### config.mk
export PLATFORM = ihp-sg13g2
export DESIGN_NAME = pulse_shaper
export DESIGN_NICKNAME = d
export VERILOG_FILES = /design/src/rtl/pulse_pkg.sv /design/src/rtl/pulse_shaper_ch.sv /design/src/rtl/pulse_shaper.sv
export SDC_FILE = /design/constraint.sdc
export NUM_CORES = 1
export LEC_CHECK = 0
export BUFFER_PORTS_ARGS = -buffer_cell sg13g2_buf_2
export CAP_MARGIN = 5
export CORE_MARGIN = 20
export CORE_UTILIZATION = 40
export DETAILED_ROUTE_END_ITERATION = 16
export SYNTH_ARGS = -nofsm -noshare
export SYNTH_HDL_FRONTEND = slang
export SYNTH_SLANG_ARGS = --single-unit
### constraint.sdc
create_clock -name clk -period 2.1 [get_ports clk]
set_input_delay 0.315 -clock clk [delete_from_list [all_inputs] [get_ports clk]]
set_output_delay 0.315 -clock clk [all_outputs]
set_load 0.01 [all_outputs]
### src/rtl/pulse_pkg.sv
// Shared types for the multi-channel pulse shaper: shaping modes and per-channel states.
package pulse_pkg;

  typedef enum logic [1:0] {
    TRUNCATE    = 2'd0,
    ONESHOT     = 2'd1,
    RETRIGGER   = 2'd2,
    ONESHOT_ALT = 2'd3
  } mode_e;

  typedef enum logic [1:0] {
    IDLE    = 2'd0,
    PULSE   = 2'd1,
    HOLDOFF = 2'd2
  } ch_state_e;

  // The spare encoding behaves as one-shot; fold it so channels only ever hold three modes.
  function automatic mode_e norm_mode(input logic [1:0] m);
    mode_e r;
    case (m)
      2'd0:    r = TRUNCATE;
      2'd2:    r = RETRIGGER;
      default: r = ONESHOT;
    endcase
    return r;
  endfunction

endpackage

### src/rtl/pulse_shaper_ch.sv
// Single pulse-shaper channel: edge detect, IDLE/PULSE/HOLDOFF FSM, width/holdoff down-counter.
//   state   | meaning
//   IDLE    | waiting for a rising edge on i_x
//   PULSE   | o_x high, r_cnt counts remaining pulse cycles
//   HOLDOFF | o_x low, further triggers rejected until r_cnt expires
module pulse_shaper_ch
  import pulse_pkg::*;
#(
  parameter int CNT_W = 8
) (
  input  logic             clk,
  input  logic             i_reset,
  input  logic             i_x,
  input  logic [1:0]       i_mode,
  input  logic [CNT_W-1:0] i_width,
  input  logic [CNT_W-1:0] i_holdoff,
  output logic             o_x,
  output logic             o_busy,
  output logic             o_miss
);

  ch_state_e        r_state, w_state_nxt;
  mode_e            r_mode, w_mode_nxt;
  logic [CNT_W-1:0] r_cnt, w_cnt_nxt;
  logic             r_prev_x;
  logic             r_x, r_busy, r_miss;
  logic             w_rise, w_reload, w_exit, w_miss_nxt;
  logic [CNT_W-1:0] w_cnt_dec, w_width_load;

  always_comb begin
    w_state_nxt  = r_state;
    w_cnt_nxt    = r_cnt;
    w_mode_nxt   = r_mode;
    w_miss_nxt   = 1'b0;
    w_rise       = i_x & ~r_prev_x;
    w_cnt_dec    = (r_cnt != '0) ? r_cnt - 1'b1 : r_cnt;
    w_width_load = (i_width != '0) ? i_width - 1'b1 : '0;
    // A retrigger reload outranks both expiry and the truncate cut.
    w_reload     = (r_mode == RETRIGGER) && w_rise;
    w_exit       = ((r_mode == TRUNCATE) && !i_x) || ((r_cnt == '0) && !w_reload);

    case (r_state)
      IDLE: begin
        if (w_rise && (i_width != '0)) begin
          w_state_nxt = PULSE;
          w_cnt_nxt   = w_width_load;
          w_mode_nxt  = norm_mode(i_mode);
        end
      end
      PULSE: begin
        if (w_reload) begin
          w_cnt_nxt = w_width_load;
        end else if (w_exit) begin
          if (i_holdoff != '0) begin
            w_state_nxt = HOLDOFF;
            w_cnt_nxt   = i_holdoff - 1'b1;
          end else begin
            w_state_nxt = IDLE;
            w_cnt_nxt   = '0;
          end
        end else begin
          w_cnt_nxt = w_cnt_dec;
        end
        if (w_rise && (r_mode != TRUNCATE) && (r_mode != RETRIGGER)) begin
          w_miss_nxt = 1'b1;
        end
      end
      HOLDOFF: begin
        w_miss_nxt = w_rise;
        if (r_cnt == '0) begin
          w_state_nxt = IDLE;
        end else begin
          w_cnt_nxt = w_cnt_dec;
        end
      end
      default: begin
        w_state_nxt = IDLE;
        w_cnt_nxt   = '0;
      end
    endcase
  end

  always_ff @(posedge clk) begin
    if (i_reset) begin
      r_state  <= IDLE;
      r_mode   <= TRUNCATE;
      r_cnt    <= '0;
      r_prev_x <= 1'b0;
      r_x      <= 1'b0;
      r_busy   <= 1'b0;
      r_miss   <= 1'b0;
    end else begin
      r_state  <= w_state_nxt;
      r_mode   <= w_mode_nxt;
      r_cnt    <= w_cnt_nxt;
      r_prev_x <= i_x;
      r_x      <= (w_state_nxt == PULSE);
      r_busy   <= (w_state_nxt != IDLE);
      r_miss   <= w_miss_nxt;
    end
  end

  assign o_x    = r_x;
  assign o_busy = r_busy;
  assign o_miss = r_miss;

endmodule

### src/rtl/pulse_shaper.sv
// Multi-channel pulse shaper: N_CH independent channels sharing one global configuration.
module pulse_shaper
  import pulse_pkg::*;
#(
  parameter int N_CH  = 4,
  parameter int CNT_W = 8
) (
  input  logic             clk,
  input  logic             i_reset,
  input  logic [N_CH-1:0]  i_x,
  input  logic [1:0]       i_mode,
  input  logic [CNT_W-1:0] i_width,
  input  logic [CNT_W-1:0] i_holdoff,
  output logic [N_CH-1:0]  o_x,
  output logic [N_CH-1:0]  o_busy,
  output logic [N_CH-1:0]  o_miss
);

  for (genvar g = 0; g < N_CH; g++) begin : g_ch
    pulse_shaper_ch #(
      .CNT_W(CNT_W)
    ) u_ch (
      .clk      (clk),
      .i_reset  (i_reset),
      .i_x      (i_x[g]),
      .i_mode   (i_mode),
      .i_width  (i_width),
      .i_holdoff(i_holdoff),
      .o_x      (o_x[g]),
      .o_busy   (o_busy[g]),
      .o_miss   (o_miss[g])
    );
  end

endmodule

# Word level (Yosys, flattened, before mapping)
# Index checks and enable logic that the tools add are counted.
op_classes:
  add_sub_neg: 6
  eq_ne: 29
  muxes: 56
  n_bitwise: 8
  reduce_logical: 71
op_table:
  columns: ["cell", "count"]
  rows:
  - ["2-to-1 mux 8 bit", 22]
  - ["one-hot mux 8 bit (3 select lines)", 4]
  - ["nonzero test 8 bit", 6]
  - ["subtractor 8 x 1 -> 8 bit, second input constant", 6]
  - ["2-to-1 mux 2 bit", 17]
  - ["zero test 8 bit", 4]
  - ["logical AND 1 bit", 24]
  - ["one-hot mux 2 bit (3 select lines)", 4]
  - ["equality test 2 bit, second input constant", 9]
  - ["zero test 2 bit", 9]
  - ["equality test 2 x 1 -> 1 bit, second input constant", 8]
  - ["inequality test 2 bit, second input constant", 8]
  - ["AND reduction 2 bit", 8]
  - ["nonzero test 2 bit", 8]
  - ["zero test 1 bit", 8]
  - ["inequality test 2 x 1 -> 1 bit, second input constant", 4]
  - ["one-hot mux 1 bit (2 select lines)", 4]
  - ["bitwise AND 1 bit", 4]
  - ["logical OR 1 bit", 4]
  - ["2-to-1 mux 1 bit", 4]
  - ["inverter 1 bit", 4]
  - ["one-hot mux 2 bit (2 select lines)", 1]
totals:
  ff_bits: 64
  inputBits: 24
  wordCells: 198

# Depth between registers and ports, before layout
# Gate-level depths: netlist of run 1.
depth:
  depth_word: 10
  ltp_mapped: 10
  mapped_depth_nobuf: 6

# By module
# Synthesis of run 1 repeated with hierarchy kept, for this count alone.
hier_totals:
  cells_unflattened: 731
  hier_area_um2: 9815.4
modules_own_cells:
  columns: ["module", "instances", "cells_each", "area_each_um2", "seq_area_each_um2"]
  rows:
  - ["pulse_shaper_ch at g_ch[0].u_ch ...", 3, 180, 2434.8, 734.8]
  - ["pulse_shaper_ch at g_ch[3].u_ch", 1, 191, 2511.1, 734.8]

# Worst setup path before layout of run 1
# No wires, ideal clock.
synth_timing:
  path_type: "input-to-reg"
  from: "in i_width[0]"
  to: "reg g_ch[1].u_ch.r_cnt[6]"
  setup_ns: 0.138
  arrival_time_ns: 1.423
  t_required_ns: 1.962
  setup_slack_ns: 0.539
  cell_stages: 9
  path_buffers: 4
  path_cell_list: "or4_1 buf_4 or4_1 buf_2 a221oi_1 buf_2 buf_2 a21oi_1 a221oi_1"
synth_between:
  elab_chain_len: 4
  elab_cells_between_ends: 9
  classes_between: "add/sub: 1; eq/ne: 1; mux: 4; reduce/logical: 3"
synth_rtl:
  columns: ["item", "line_no", "rtl"]
  rows:
  - ["from (decl)", "pulse_shaper.sv:12", "input logic [CNT_W-1:0] i_width,"]
  - ["subtractor 8 x 1 -> 8 bit / nonzero test 8 bit (equally long branches)", "pulse_shaper_ch.sv:37, pulse_shaper_ch.sv:44", null]
  - ["2-to-1 mux 8 bit / logical AND 1 bit (equally long branches)", "pulse_shaper_ch.sv:37, pulse_shaper_ch.sv:44", null]
  - ["2-to-1 mux 8 bit (tied with other cells)", "pulse_shaper_ch.sv:51", "if (w_reload) begin"]
  - ["one-hot mux 8 bit (3 select lines) / AND reduction 2 bit (equally long branches)", null, null]
  - ["to (signal assigned)", "pulse_shaper_ch.sv:95", "r_cnt <= w_cnt_nxt;"]
  - ["to (decl)", "pulse_shaper_ch.sv:24", "logic [CNT_W-1:0] r_cnt, w_cnt_nxt;"]
# Several ways; a longest one is shown, not always the timed one. The select of a mux whose other input is x is not followed.
# A chain may end at the register's enable or synchronous reset.

# Worst setup path in the final report of run 1
layout_timing:
  from: "reg g_ch[2].u_ch.r_cnt[4]"
  to: "reg g_ch[2].u_ch.r_cnt[3]"
layout_between:
  elab_chain_len: 6
  elab_cells_between_ends: 11
  classes_between: "eq/ne: 1; mux: 5; reduce/logical: 5"
layout_rtl:
  columns: ["item", "line_no", "rtl"]
  rows:
  - ["from (decl)", "pulse_shaper_ch.sv:24", null]
  - ["from (signal assigned)", "pulse_shaper_ch.sv:95", null]
  - ["zero test 8 bit", "pulse_shaper_ch.sv:40, pulse_shaper_ch.sv:70", null]
  - ["logical AND 1 bit", "pulse_shaper_ch.sv:40", "w_exit = ((r_mode == TRUNCATE) && !i_x) || ((r_cnt == '0) && !w_reload);"]
  - ["logical OR 1 bit", "pulse_shaper_ch.sv:40", null]
  - ["2-to-1 mux 8 bit", "pulse_shaper_ch.sv:53", "end else if (w_exit) begin"]
  - ["2-to-1 mux 8 bit", "pulse_shaper_ch.sv:51", null]
  - ["one-hot mux 8 bit (3 select lines)", "pulse_shaper_ch.sv:42", "case (r_state)"]
# Several ways; a longest one is shown, not always the timed one. The select of a mux whose other input is x is not followed.

==> results.md, run 1 <==
- Die area: 33000 um2
- Clk buf depth: 2
- CP Launch Type: register
- CTS tree: built
- Initial Utilization: 41.7%
- Reg2reg end: g_ch[2].u_ch.r_cnt[3]
- Drt initial violations: between 300 and 400
- Metal3 wirelength from detailed routing: between 7 and 8 mm
- Final min period: 1.59 ns
- Failing checks: fanout limit
- Clock Latency Late Sink: 0.30 ns
- Tap Count: 0
- FF-to-FF setup slack: between 0.5 and 0.6 ns
- Hold Path Stages: 2
- CP Class: reg -> reg
- Drt total wl: around 18 mm
- Io pins: 36
- Total GRT Usage: around 7.3%
- Slew headroom: around four fifths
- Max-fanout violation count: 1
- Flip-flop and latch count after synthesis: 60
- Initial antenna violation count: 0
- CTS root buffer: buf_8
- Worst hold path type: in -> reg
- Largest net degree at the start of global routing: 17
- Final setup viols: 0
- Metal4 routed WL: ~1.1 mm
- Total number of vias: between 4000 and 5000
- Fillcell total: between 1000 and 1500
- Post-place setup slack: between 0.2 and 0.25 ns
- P&R area growth vs syn: 16.3%
- Gpl congestion: 0.476
- Worst EP arrival: around 1.7 ns
- Crit path max fanout: 6
- Die Height: between 150 and 200 um
- Global-route wire length before repair: 27.4 mm
- Ant. Diodes: 0
- CTS H-tree lvls: 4
- Clk sinks: 60
- Hold_sp: i_x[3]
- Actual slew at the worst max-slew pin: around 0.49 ns
- Hold Path End: g_ch[3].u_ch.r_prev_x
- P per Cell Area: ~460 nW/um2
- Final Max Slew Viols: 0
- Setup WS post-layout: 0.509 ns
- YS warnings: 1
- Die width: ~180 um
- Post-Syn Instances: approximately 600
- Final Hold Vio Count: 0
- Post-layout nets: 705
- Post-CTS Resized: 0
- Fmax achieved: approximately 630 MHz
- Remaining global-route overflow: 0
- Rows: 36
- DRT Pass-1 Iters: 5
- Vias in the first global route: approximately 4200
- Critical Path RT: around 2.2 ns
- Fin crit share: 75.8%
- WL/cell: approximately 26 um
- Setup Fix Bufs, Post-CTS: 0
- Share of cells above drive strength 1: a little under a tenth
- DP Wirelength: around 14 mm
- Metal2 Routed Length: between 9 and 10 mm
- P_leak: approximately 660 nW
- Status: complete, but fails checks
- Cts hold-fix bufs: 0
- Register-to-Register Path Depth: 6
- Syn_area_per_cell: around 13 um2
- Nature of the critical path endpoint: register
- Peak supply drop: roughly 0.0048 V
- Synth cell types: 32
- Max_cap viols: 0
- Worst-path clk slew: roughly 0.030 ns
- Seq/Total Area, Yosys: 36.7%
- DRC errors left: 0
- RR Startpoint: g_ch[2].u_ch.r_cnt[4]
- Core area: 19200 um2
- Number of vias per cell: 6.61
- Total negative setup slack: 0 ns
- Worst hold slack: ~0.2 ns
- Final ANT Viol Nets: 0
- RSZ-0062 raised after global routing: false
- Port bufs: 35
- Mapped cell area: around 8000 um2
- CTS buffer count: 17
- Final Skew: 0.0139 ns
-- stage by stage --
stage,area [um2],power (mW),std cells,utilization [%]
final,9320,4.26,683,48.5
after global routing,9320,4.44,683,48.5
after CTS,9320,4.26,683,48.5
after detailed placement,8550,2.67,662,44.5
after global placement,8550,2.65,662,44.5
after floorplan,8440,2.47,655,-
-- power by group --
part           internal [mW]  total, mW  switching [mW]
clock                   1.14       1.59           0.442
combinational          0.326      0.837           0.511
sequential              1.73       1.84           0.103
total                   3.20       4.26            1.06
-- flip-flops by register name, summed over array words and instances, names as in the netlist --
| signal | flops |
|---|---|
| g_ch.u_ch.o_miss | 4 |
| g_ch.u_ch.r_prev_x | 4 |
| g_ch.u_ch.r_state | 5 |
| g_ch.u_ch.o_busy | 4 |
| g_ch.u_ch.r_cnt | 32 |
| g_ch.u_ch.o_x | 3 |
| g_ch.u_ch.r_mode | 8 |
-- layer usage --
layer   GRT usage [%]  vias up  share of wire (%)
Metal2           19.1     2035                 53
Metal1              -     2273                  -
Metal4          0.338        7                6.4
Metal5              0        -               0.29
Metal3           10.6      202                 40
-- cell families (layout without fill, tap and decap cells) --
logic type	after synthesis	in the layout	synth area share [%]
simple gates	248	248	28.6
compound gates	193	193	24.4
buf+inv	75	103	6.50
flops	60	60	36.7
xor+xnor	13	13	2.35
mux	6	6	1.36
other cells	1	60	0.0906
-- cell usage after synthesis (all sizes together) --
master,n,share of area [%]
a21o,8,1.3
xnor2,11,2.0
nand3,22,2.5
nor2,35,3.2
nand2,42,3.8
and3,2,0.32
nor2b,25,2.9
a221oi,25,4.5
or3,5,0.79
nand4,2,0.27
nor3,31,3.9
a22oi,20,2.7
o21ai,65,7.4
and2,18,2.0
inv,23,1.6
dfrbpq,60,37
nand3b,5,0.79
tiehi,1,0.091
xor2,2,0.36
buf,52,4.9
nand2b,29,3.3
nor4,17,2.9
a21oi,75,8.6
or4,5,0.91
or2,10,1.1
mux2,6,1.4
-- area by class of cell --
| cell class | count | area, um2 | area share (%) |
|---|---|---|---|
| sequential | 60 | 2940 | 31.5 |
| inverter | 23 | 125 | 1.34 |
| clock buffer | 17 | 749 | 8.04 |
| clock inverter | 4 | 21.8 | 0.234 |
| tie | 60 | 435 | 4.67 |
| timing repair buffer | 59 | 499 | 5.36 |
| multi-input combinational | 460 | 4550 | 48.8 |
-- worst max-delay path by stage --
stage                          start                    end  slack [ns]  cells past startpoint
6_report       g_ch[2].u_ch.r_cnt[4]  g_ch[2].u_ch.r_cnt[3]        0.51                      6
5_1_grt        g_ch[1].u_ch.r_cnt[0]  g_ch[1].u_ch.r_cnt[3]        0.42                      6
4_1_cts                   i_width[0]  g_ch[2].u_ch.r_cnt[4]        0.55                      7
3_5_place_dp              i_width[0]  g_ch[2].u_ch.r_cnt[4]        0.25                      7
3_3_place_gp              i_width[0]  g_ch[2].u_ch.r_cnt[4]        0.24                      7
2_1_floorplan             i_width[0]  g_ch[1].u_ch.r_cnt[6]        0.54                      9
-- layout by cell type, fill, tap and decap left out --
master	Yosys	final
a21o_1	8	8
a21oi_1	74	74
a21oi_2	1	1
a221oi_1	25	25
a22oi_1	20	20
and2_1	18	18
and3_1	2	2
buf_1	45	23
buf_16	0	16
buf_2	6	35
buf_4	1	1
buf_8	0	1
dfrbpq_1	60	60
inv_1	23	27
mux2_1	6	6
nand2_1	42	42
nand2b_1	29	29
nand3_1	22	22
nand3b_1	5	5
nand4_1	2	2
nor2_1	35	35
nor2b_1	24	24
nor2b_2	1	1
nor3_1	27	27
nor3_2	4	4
nor4_1	13	13
nor4_2	4	4
o21ai_1	65	65
or2_1	10	10
or3_1	5	5
or4_1	5	5
tiehi	1	60
xnor2_1	11	11
xor2_1	2	2
-- worst max-delay path, stage by stage (launching register included) --
cell and delay (ns):
dfrbpq_1 0.21, nor4_1 0.40, nand2_1 0.16, o21ai_1 0.27, a22oi_1 0.13, a21o_1 0.14, a221oi_1 0.13
Power figures use the tool's default switching activity.
==> run 2: changes to the inputs <==
Settings changed: ABC_AREA set to 1.
Clock period 2.1 ns to 1.5 ns, I/O delays scaled along.
==> run 2 against run 1 <==
  * Hold slack got worse by 0.11 ns
  * Sequential cell count unchanged
  * Largest cell class unchanged
  * Die area increased by 7.0%
  * Synthesized cell count increased by 20%
  * Final cell count increased by 25%
  * The flow still finishes with violations (fanout limit)
  * Highest routed layer is now Metal4
  * Utilization increased by 0.33 points
  * Non-clock buffer count increased by 35
  * Register-to-register slack got worse by 0.35 ns
  * Global-route usage decreased by 0.30 points
  * Critical path type unchanged
  * Sequential share of layout area decreased by 3.1 points
  * Synthesized area increased by 9.1%
==> results.md, run 2 <==
- Post-Syn Instances: 714 (+20%)
- Remaining global-route overflow: 0 (unchanged)
- Core area: 21200 um2 (+10%)
- P&R area growth vs syn: 18.3%
- Clk sinks: 60 (unchanged)
- Most frequent CP cell: nand2_1
- Total number of vias: 4573 (+1.2%)
- Top cell type's share of synthesized area: 33.6% (-3.1 points)
- Global-route wire length before repair: 28.1 mm (+2.6%)
- Fmax achieved: 743 MHz (+18%)
- Sequential cell area: 2940 um2 (unchanged)
- Clk buf depth: 2 (unchanged)
- Post-layout nets: 876 (+24%)
- CP max stage delay: 0.20 ns (-0.20 ns)
- Nature of the critical path endpoint: register
- Rows: 38 (+5.6%)
- Initial Utilization: 41.3% (-0.43 points)
- Crit path max fanout: 8 (+2)
- Commonest non-fill, non-tap cell in the layout: nand2_1
- CTS root buffer: buf_8
- Final Max Slew Viols: 0 (unchanged)
- Port bufs: 35 (unchanged)
- Fin crit share: 89.7% (+14 points)
- CP Launch Type: register
- Largest net degree at the start of global routing: 17 (unchanged)
- Most common cell in the netlist: nand2_1
- Vias in the first global route: 4611 (+9.7%)
- RSZ-0062 raised after global routing: false
- Crit path cell chain: nor2_2 > nand4_1 > nor3_2 > nand2_2 > buf_1 > a21oi_1 > nand2_1 > nand2_1 > a21oi_2
- Critical Path RT: 1.68 ns (-0.56 ns)
- P_leak: 723 nW (+9.4%)
- Gpl congestion: 0.499 (+4.7%)
- Fin util: 48.8% (+0.33 points)
- Die area: 35300 um2 (+7.0%)
- Io pins: 36 (unchanged)
- DRT Pass-1 Iters: 4 (-1)
- Die Height: 188 um (+3.5%)
- Buf+Inv Stages, Crit Path: 1 (+1)
- Regs by FF count: g_ch.u_ch.r_cnt x32, g_ch.u_ch.r_mode x8, g_ch.u_ch.r_state x5
- Share of cells above drive strength 1: 17.9% (+8.7 points)
- Critical path origin: g_ch[2].u_ch.r_cnt[0]
- Primary FF master, synth: dfrbpq_1
- Crit-path slowest cell: dfrbpq_1
- Multi-input gate area: 4840 um2 (+6.3%)
- Die width: 188 um (+3.5%)
- Cell count along the critical path: 9 (+3)
- DRC errors left: 0 (unchanged)
- P per Cell Area: 594 nW/um2 (+30%)
- Fin cells: 854 (+25%)
- Actual slew at the worst max-slew pin: 0.351 ns (-0.140 ns)
- Leading area contributor after synthesis: dfrbpq_1
- Final min period: 1.35 ns (-0.246 ns)
- Most frequent cells in the layout: nand2_1, inv_1, a21oi_1
- Initial antenna violation count: 0 (unchanged)
- Ranking of synthesized cells by area: dfrbpq_1, nand2_1, a21oi_1
- Clock Latency Late Sink: 0.30 ns (about the same)
- Placed insts: 831 (+26%)
- Peak supply drop: 0.00822 V (+72%)
- YS warnings: 1 (unchanged)
- Final Hold Vio Count: 0 (unchanged)
- Drt total wl: 17.5 mm (-2.0%)
- Reg2reg end: g_ch[2].u_ch.r_cnt[2]
- Number of vias per cell: 5.35 (-19%)
- Final ANT Viol Nets: 0 (unchanged)
- Max-fanout violation count: 1 (unchanged)
- Final setup viols: 0 (unchanged)
- Flip-flop and latch count after synthesis: 60 (unchanged)
- Ant. Diodes: 0 (unchanged)
- CP top delay family: simple AND/OR/NAND/NOR gates
- CTS buffer count: 17 (unchanged)
- DP Wirelength: 14.1 mm (+2.6%)
- Largest register FFs: 32 (unchanged)
- WL/cell: 20.5 um (-22%)
- End of the critical path: g_ch[2].u_ch.r_cnt[2]
- Max_cap viols: 0 (unchanged)
- RR Startpoint: g_ch[2].u_ch.r_cnt[0]
- Status: complete, but fails checks
- Seq/Total Area, Yosys: 33.6% (-3.1 points)
- Register-to-Register Path Depth: 9 (+3)
- CTS H-tree lvls: 4 (unchanged)
- Drt initial violations: 168 (-53%)
- Mapped cell area: 8740 um2 (+9.1%)
- Top post-synthesis cells by count: nand2_1, inv_1, a21oi_1
- Fillcell total: 1321 (+14%)
- CP Class: reg -> reg
- Top reg by flops: g_ch.u_ch.r_cnt
- CTS tree: built
- Final Skew: 0.00362 ns (-0.0103 ns)
- Total negative setup slack: 0 ns (unchanged)
- Synth cell types: 30 (-6.3%)
- FF-to-FF setup slack: 0.15 ns (-0.35 ns)
- Worst-path clk slew: 0.03 ns (about the same)
- Slew headroom: 86.0% (+5.6 points)
- Failing checks: fanout limit
- Total GRT Usage: 6.97% (-0.30 points)
- Syn_area_per_cell: 12.2 um2 (-8.9%)
- Worst hold path type: in -> reg
- Worst EP arrival: 1.52 ns (-0.21 ns)
- Tap Count: 0 (unchanged)
==> run 2: cell types whose count changed after synthesis, moves of 23 or more <==
| cell | change |
|---|---|
| a221oi_1 | -25 |
| nand2_1 | +100 |
| buf_1 | -27 |
| o21ai_1 | -23 |
| nor2_2 | +27 |
| nand2_2 | +29 |
| nor2_1 | +28 |
| inv_1 | +64 |
==> run 2: what timing repair did <==
action | CTS | global route
setup buffers | 0 | 2
resized for setup | 0 | 0
setup endpoints to repair | 0 | 6
hold buffers | 0 | 0
==> run 2: through the flow <==
stage                     hold WS [ns]  setup slack, ns  total power [mW]  area (um2)
after global placement           0.256           0.0487              3.92        9550
final                           0.0936            0.155              6.14       10300
after CTS                       0.0728            0.141              6.17       10300
after detailed placement         0.254           0.0274              3.92        9550
after floorplan                  0.237            0.236              3.61        9170
after global routing            0.0742          0.00244              6.46       10300
==> run 2: kinds of logic (layout without fill, tap and decap cells) <==
logic type	count (synthesis)	count (layout)	synth area share, %
flip-flops	60	60	33.6
other	1	60	0.0830
buffers and inverters	125	206	11.0
XOR/XNOR	21	21	3.49
AO/OA/AOI/OAI	124	124	13.8
AND/OR/NAND/NOR	383	383	38.0
==> run 2: how the worst min path moves through the flow <==
stage,startpoint,depth (start not counted),end,slack (ns)
floorplan,g_ch[2].u_ch.r_prev_x,1,g_ch[2].u_ch.o_miss,0.24
global placement,g_ch[3].u_ch.r_prev_x,1,g_ch[3].u_ch.o_miss,0.26
detailed placement,g_ch[3].u_ch.r_prev_x,1,g_ch[3].u_ch.o_miss,0.25
CTS,i_reset,2,g_ch[1].u_ch.o_miss,0.07
finish,i_reset,2,g_ch[1].u_ch.o_miss,0.09
global route,i_reset,2,g_ch[1].u_ch.o_miss,0.07
==> run 2: final cells by class <==
cell class              instances  area share (%)
repair buffers                 94            8.16
multi-input cells             528            46.8
inverters                      91            4.97
clock inverters                 4           0.211
tie cells                      60            4.21
clock buffers                  17            7.25
flip-flops and latches         60            28.4
==> run 2: layer usage <==
layer	routed length, um	share of wire (%)	vias to the layer above	track usage (%)
Metal5	0	0	-	0
Metal1	-	-	2543	-
Metal2	9100	52	1962	16.9
Metal4	516	2.9	0	0
Metal3	7910	45	68	11.5
==> run 2: power breakdown <==
group	switching, mW	total (mW)	internal [mW]
Sequential	0.0951	2.52	2.43
Clock	0.606	2.21	1.60
Combinational	0.861	1.40	0.544
Total	1.56	6.14	4.57
==> run 3: changes to the inputs <==
Settings changed: SETUP_SLACK_MARGIN set to 0.2.
==> run 3 against run 2 <==
  * The run still ends with fanout limit unresolved
  * Critical path depth grew 1
  * Hold slack worse by 0.0016 ns
  * Clock-buffer cell count did not move
  * Critical path type unchanged
==> results.md, run 3 (same netlist as run 2, synthesis figures left out) <==
- Die Height: 188 um (unchanged)
- Total number of vias: 4848 (+6.0%)
- Final min period: 1.32 ns (-0.0213 ns)
- Fillcell total: 1290 (-2.3%)
- Remaining global-route overflow: 0 (unchanged)
- CTS tree: built
- Port bufs: 35 (unchanged)
- Drt initial violations: 250 (+49%)
- Global-route wire length before repair: 28.5 mm (+1.3%)
- Largest net degree at the start of global routing: 17 (unchanged)
- Crit path max fanout: 4 (-4)
- Number of vias per cell: 5.39 (+0.71%)
- DRT Pass-1 Iters: 4 (unchanged)
- Fmax achieved: 755 MHz (+1.6%)
- CTS buffer count: 17 (unchanged)
- Final setup viols: 0 (unchanged)
- Io pins: 36 (unchanged)
- Final Max Slew Viols: 0 (unchanged)
- Post-layout nets: 921 (+5.1%)
- CP Class: reg -> reg
- Critical Path RT: 1.68 ns (about the same)
- Actual slew at the worst max-slew pin: 0.398 ns (+0.0468 ns)
- Fin cells: 899 (+5.3%)
- CTS root buffer: buf_8
- Commonest non-fill, non-tap cell in the layout: nand2_1
- Worst-path clk slew: 0.03 ns (about the same)
- Regs by FF count: g_ch.u_ch.r_cnt x32, g_ch.u_ch.r_mode x8, g_ch.u_ch.r_state x5
- Share of cells above drive strength 1: 25.7% (+7.8 points)
- Setup WS post-layout: 0.176 ns (+0.0213 ns)
- Tap Count: 0 (unchanged)
- P&R area growth vs syn: 26.4%
- P per Cell Area: 582 nW/um2 (-2.0%)
- Die area: 35300 um2 (unchanged)
- Hold Path End: g_ch[1].u_ch.o_miss
- WL/cell: 20.8 um (+1.2%)
- Top reg by flops: g_ch.u_ch.r_cnt
- Final ANT Viol Nets: 0 (unchanged)
- Final Hold Vio Count: 0 (unchanged)
- RR Startpoint: g_ch[0].u_ch.r_cnt[0]
- Gpl congestion: 0.499 (unchanged)
- Clock Latency Late Sink: 0.30 ns (about the same)
- Final Skew: 0.00375 ns (+0.000134 ns)
- CP Launch Type: register
- Worst hold path type: in -> reg
- Reg2reg end: g_ch[0].u_ch.r_cnt[2]
- Dpl cell area: 9550 um2 (unchanged)
- Placed insts: 831 (unchanged)
- Hold_sp: i_reset
- Register-to-Register Path Depth: 10 (+1)
- Final instance area: 11100 um2 (+6.9%)
- RSZ-0062 raised after global routing: true
- Hold Path Stages: 2 (unchanged)
- CTS H-tree lvls: 4 (unchanged)
- Peak supply drop: 0.00821 V (-0.14%)
- Drt total wl: 18.7 mm (+6.5%)
- Status: complete, but fails checks
- DP Wirelength: 14.1 mm (unchanged)
- Worst EP arrival: 1.50 ns (-0.02 ns)
- Total GRT Usage: 7.06% (+0.093 points)
- Most frequent cells in the layout: nand2_1, inv_1, buf_1
- Rows: 38 (unchanged)
- Slew headroom: 84.1% (-1.9 points)
- FF-to-FF setup slack: 0.18 ns (+0.02 ns)
- Clk sinks: 60 (unchanged)
- Nature of the critical path endpoint: register
- Fin util: 52.2% (+3.4 points)
- Initial Utilization: 41.3% (unchanged)
- Fin crit share: 88.3% (-1.4 points)
- Failing checks: fanout limit
- Clk buf depth: 2 (unchanged)
- Largest register FFs: 32 (unchanged)
- Max_cap viols: 0 (unchanged)
- Core area: 21200 um2 (unchanged)
- P_leak: 689 nW (-4.7%)
- Power Total: 6.43 mW (+4.7%)
- Post-place setup slack: 0.0274 ns (unchanged)
- Initial antenna violation count: 0 (unchanged)
- Worst hold slack: 0.0920 ns (-0.00158 ns)
- Total negative setup slack: 0 ns (unchanged)
- DRC errors left: 0 (unchanged)
- Ant. Diodes: 0 (unchanged)
- Die width: 188 um (unchanged)
- Max-fanout violation count: 1 (unchanged)
- Vias in the first global route: 4643 (+0.69%)
## run 3: cell count changes in the layout (fill, tap and decap cells not counted), moves of 5 or more
cell / previous run / this run
a21oi_1: 66 / 56
a21oi_2: 15 / 25
buf_1: 46 / 76
buf_2: 41 / 46
buf_8: 5 / 13
dfrbpq_1: 60 / 52
dfrbpq_2: 0 / 8
nand2_1: 142 / 115
nand2_2: 29 / 56
nor2_1: 63 / 50
nor2_2: 27 / 40
## run 3: area by class of cell
class | count | area, um2 | area share (%)
multi-input cells | 528 | 5050 | 45.7
tie cells | 60 | 435 | 3.94
repair buffers | 139 | 1320 | 12.0
clock inverters | 4 | 21.8 | 0.197
flip-flops and latches | 60 | 2950 | 26.7
inverters | 91 | 519 | 4.69
clock buffers | 17 | 749 | 6.78
## run 3: report_power, final
| part | switching, mW | internal [mW] | total (mW) |
|---|---|---|---|
| Clock | 0.608 | 1.60 | 2.21 |
| Sequential | 0.0953 | 2.44 | 2.53 |
| Combinational | 0.973 | 0.712 | 1.68 |
## run 3: worst max path at each step
stage / start / depth (start not counted) / slack (ns) / endpoint
3_3_place_gp: i_width[0] / 12 / 0.05 / g_ch[1].u_ch.r_cnt[4]
4_1_cts: g_ch[1].u_ch.r_cnt[1] / 11 / 0.19 / g_ch[1].u_ch.r_cnt[4]
3_5_place_dp: i_holdoff[0] / 10 / 0.03 / g_ch[2].u_ch.r_cnt[3]
6_report: g_ch[0].u_ch.r_cnt[0] / 10 / 0.18 / g_ch[0].u_ch.r_cnt[2]
5_1_grt: g_ch[1].u_ch.r_cnt[1] / 11 / 0.08 / g_ch[1].u_ch.r_cnt[2]
2_1_floorplan: i_width[0] / 11 / 0.24 / g_ch[1].u_ch.r_cnt[2]
## run 3: repair_timing
| action | CTS | global route |
|---|---|---|
| pin swaps | 4 | 30 |
| hold buffers | 0 | 0 |
| setup endpoints to repair | 23 | 44 |
| setup buffers | 11 | 36 |
| resized for setup | 8 | 76 |
## run 3: layer usage
metal | track usage, % | wire length [um]
Metal2 | 17.3 | 9950
Metal4 | 0 | 559
Metal5 | 0 | 0
Metal3 | 11.5 | 8160
## run 3: critical path: stages (launching register included)
cell and delay (ns):
dfrbpq_2 0.19, nor2_2 0.09, nand4_1 0.14, buf_2 0.12, nor2_2 0.07, nand2_2 0.06
nor2_2 0.13, o21ai_1 0.17, nor2_1 0.12, nor3_2 0.06, nor2b_1 0.05
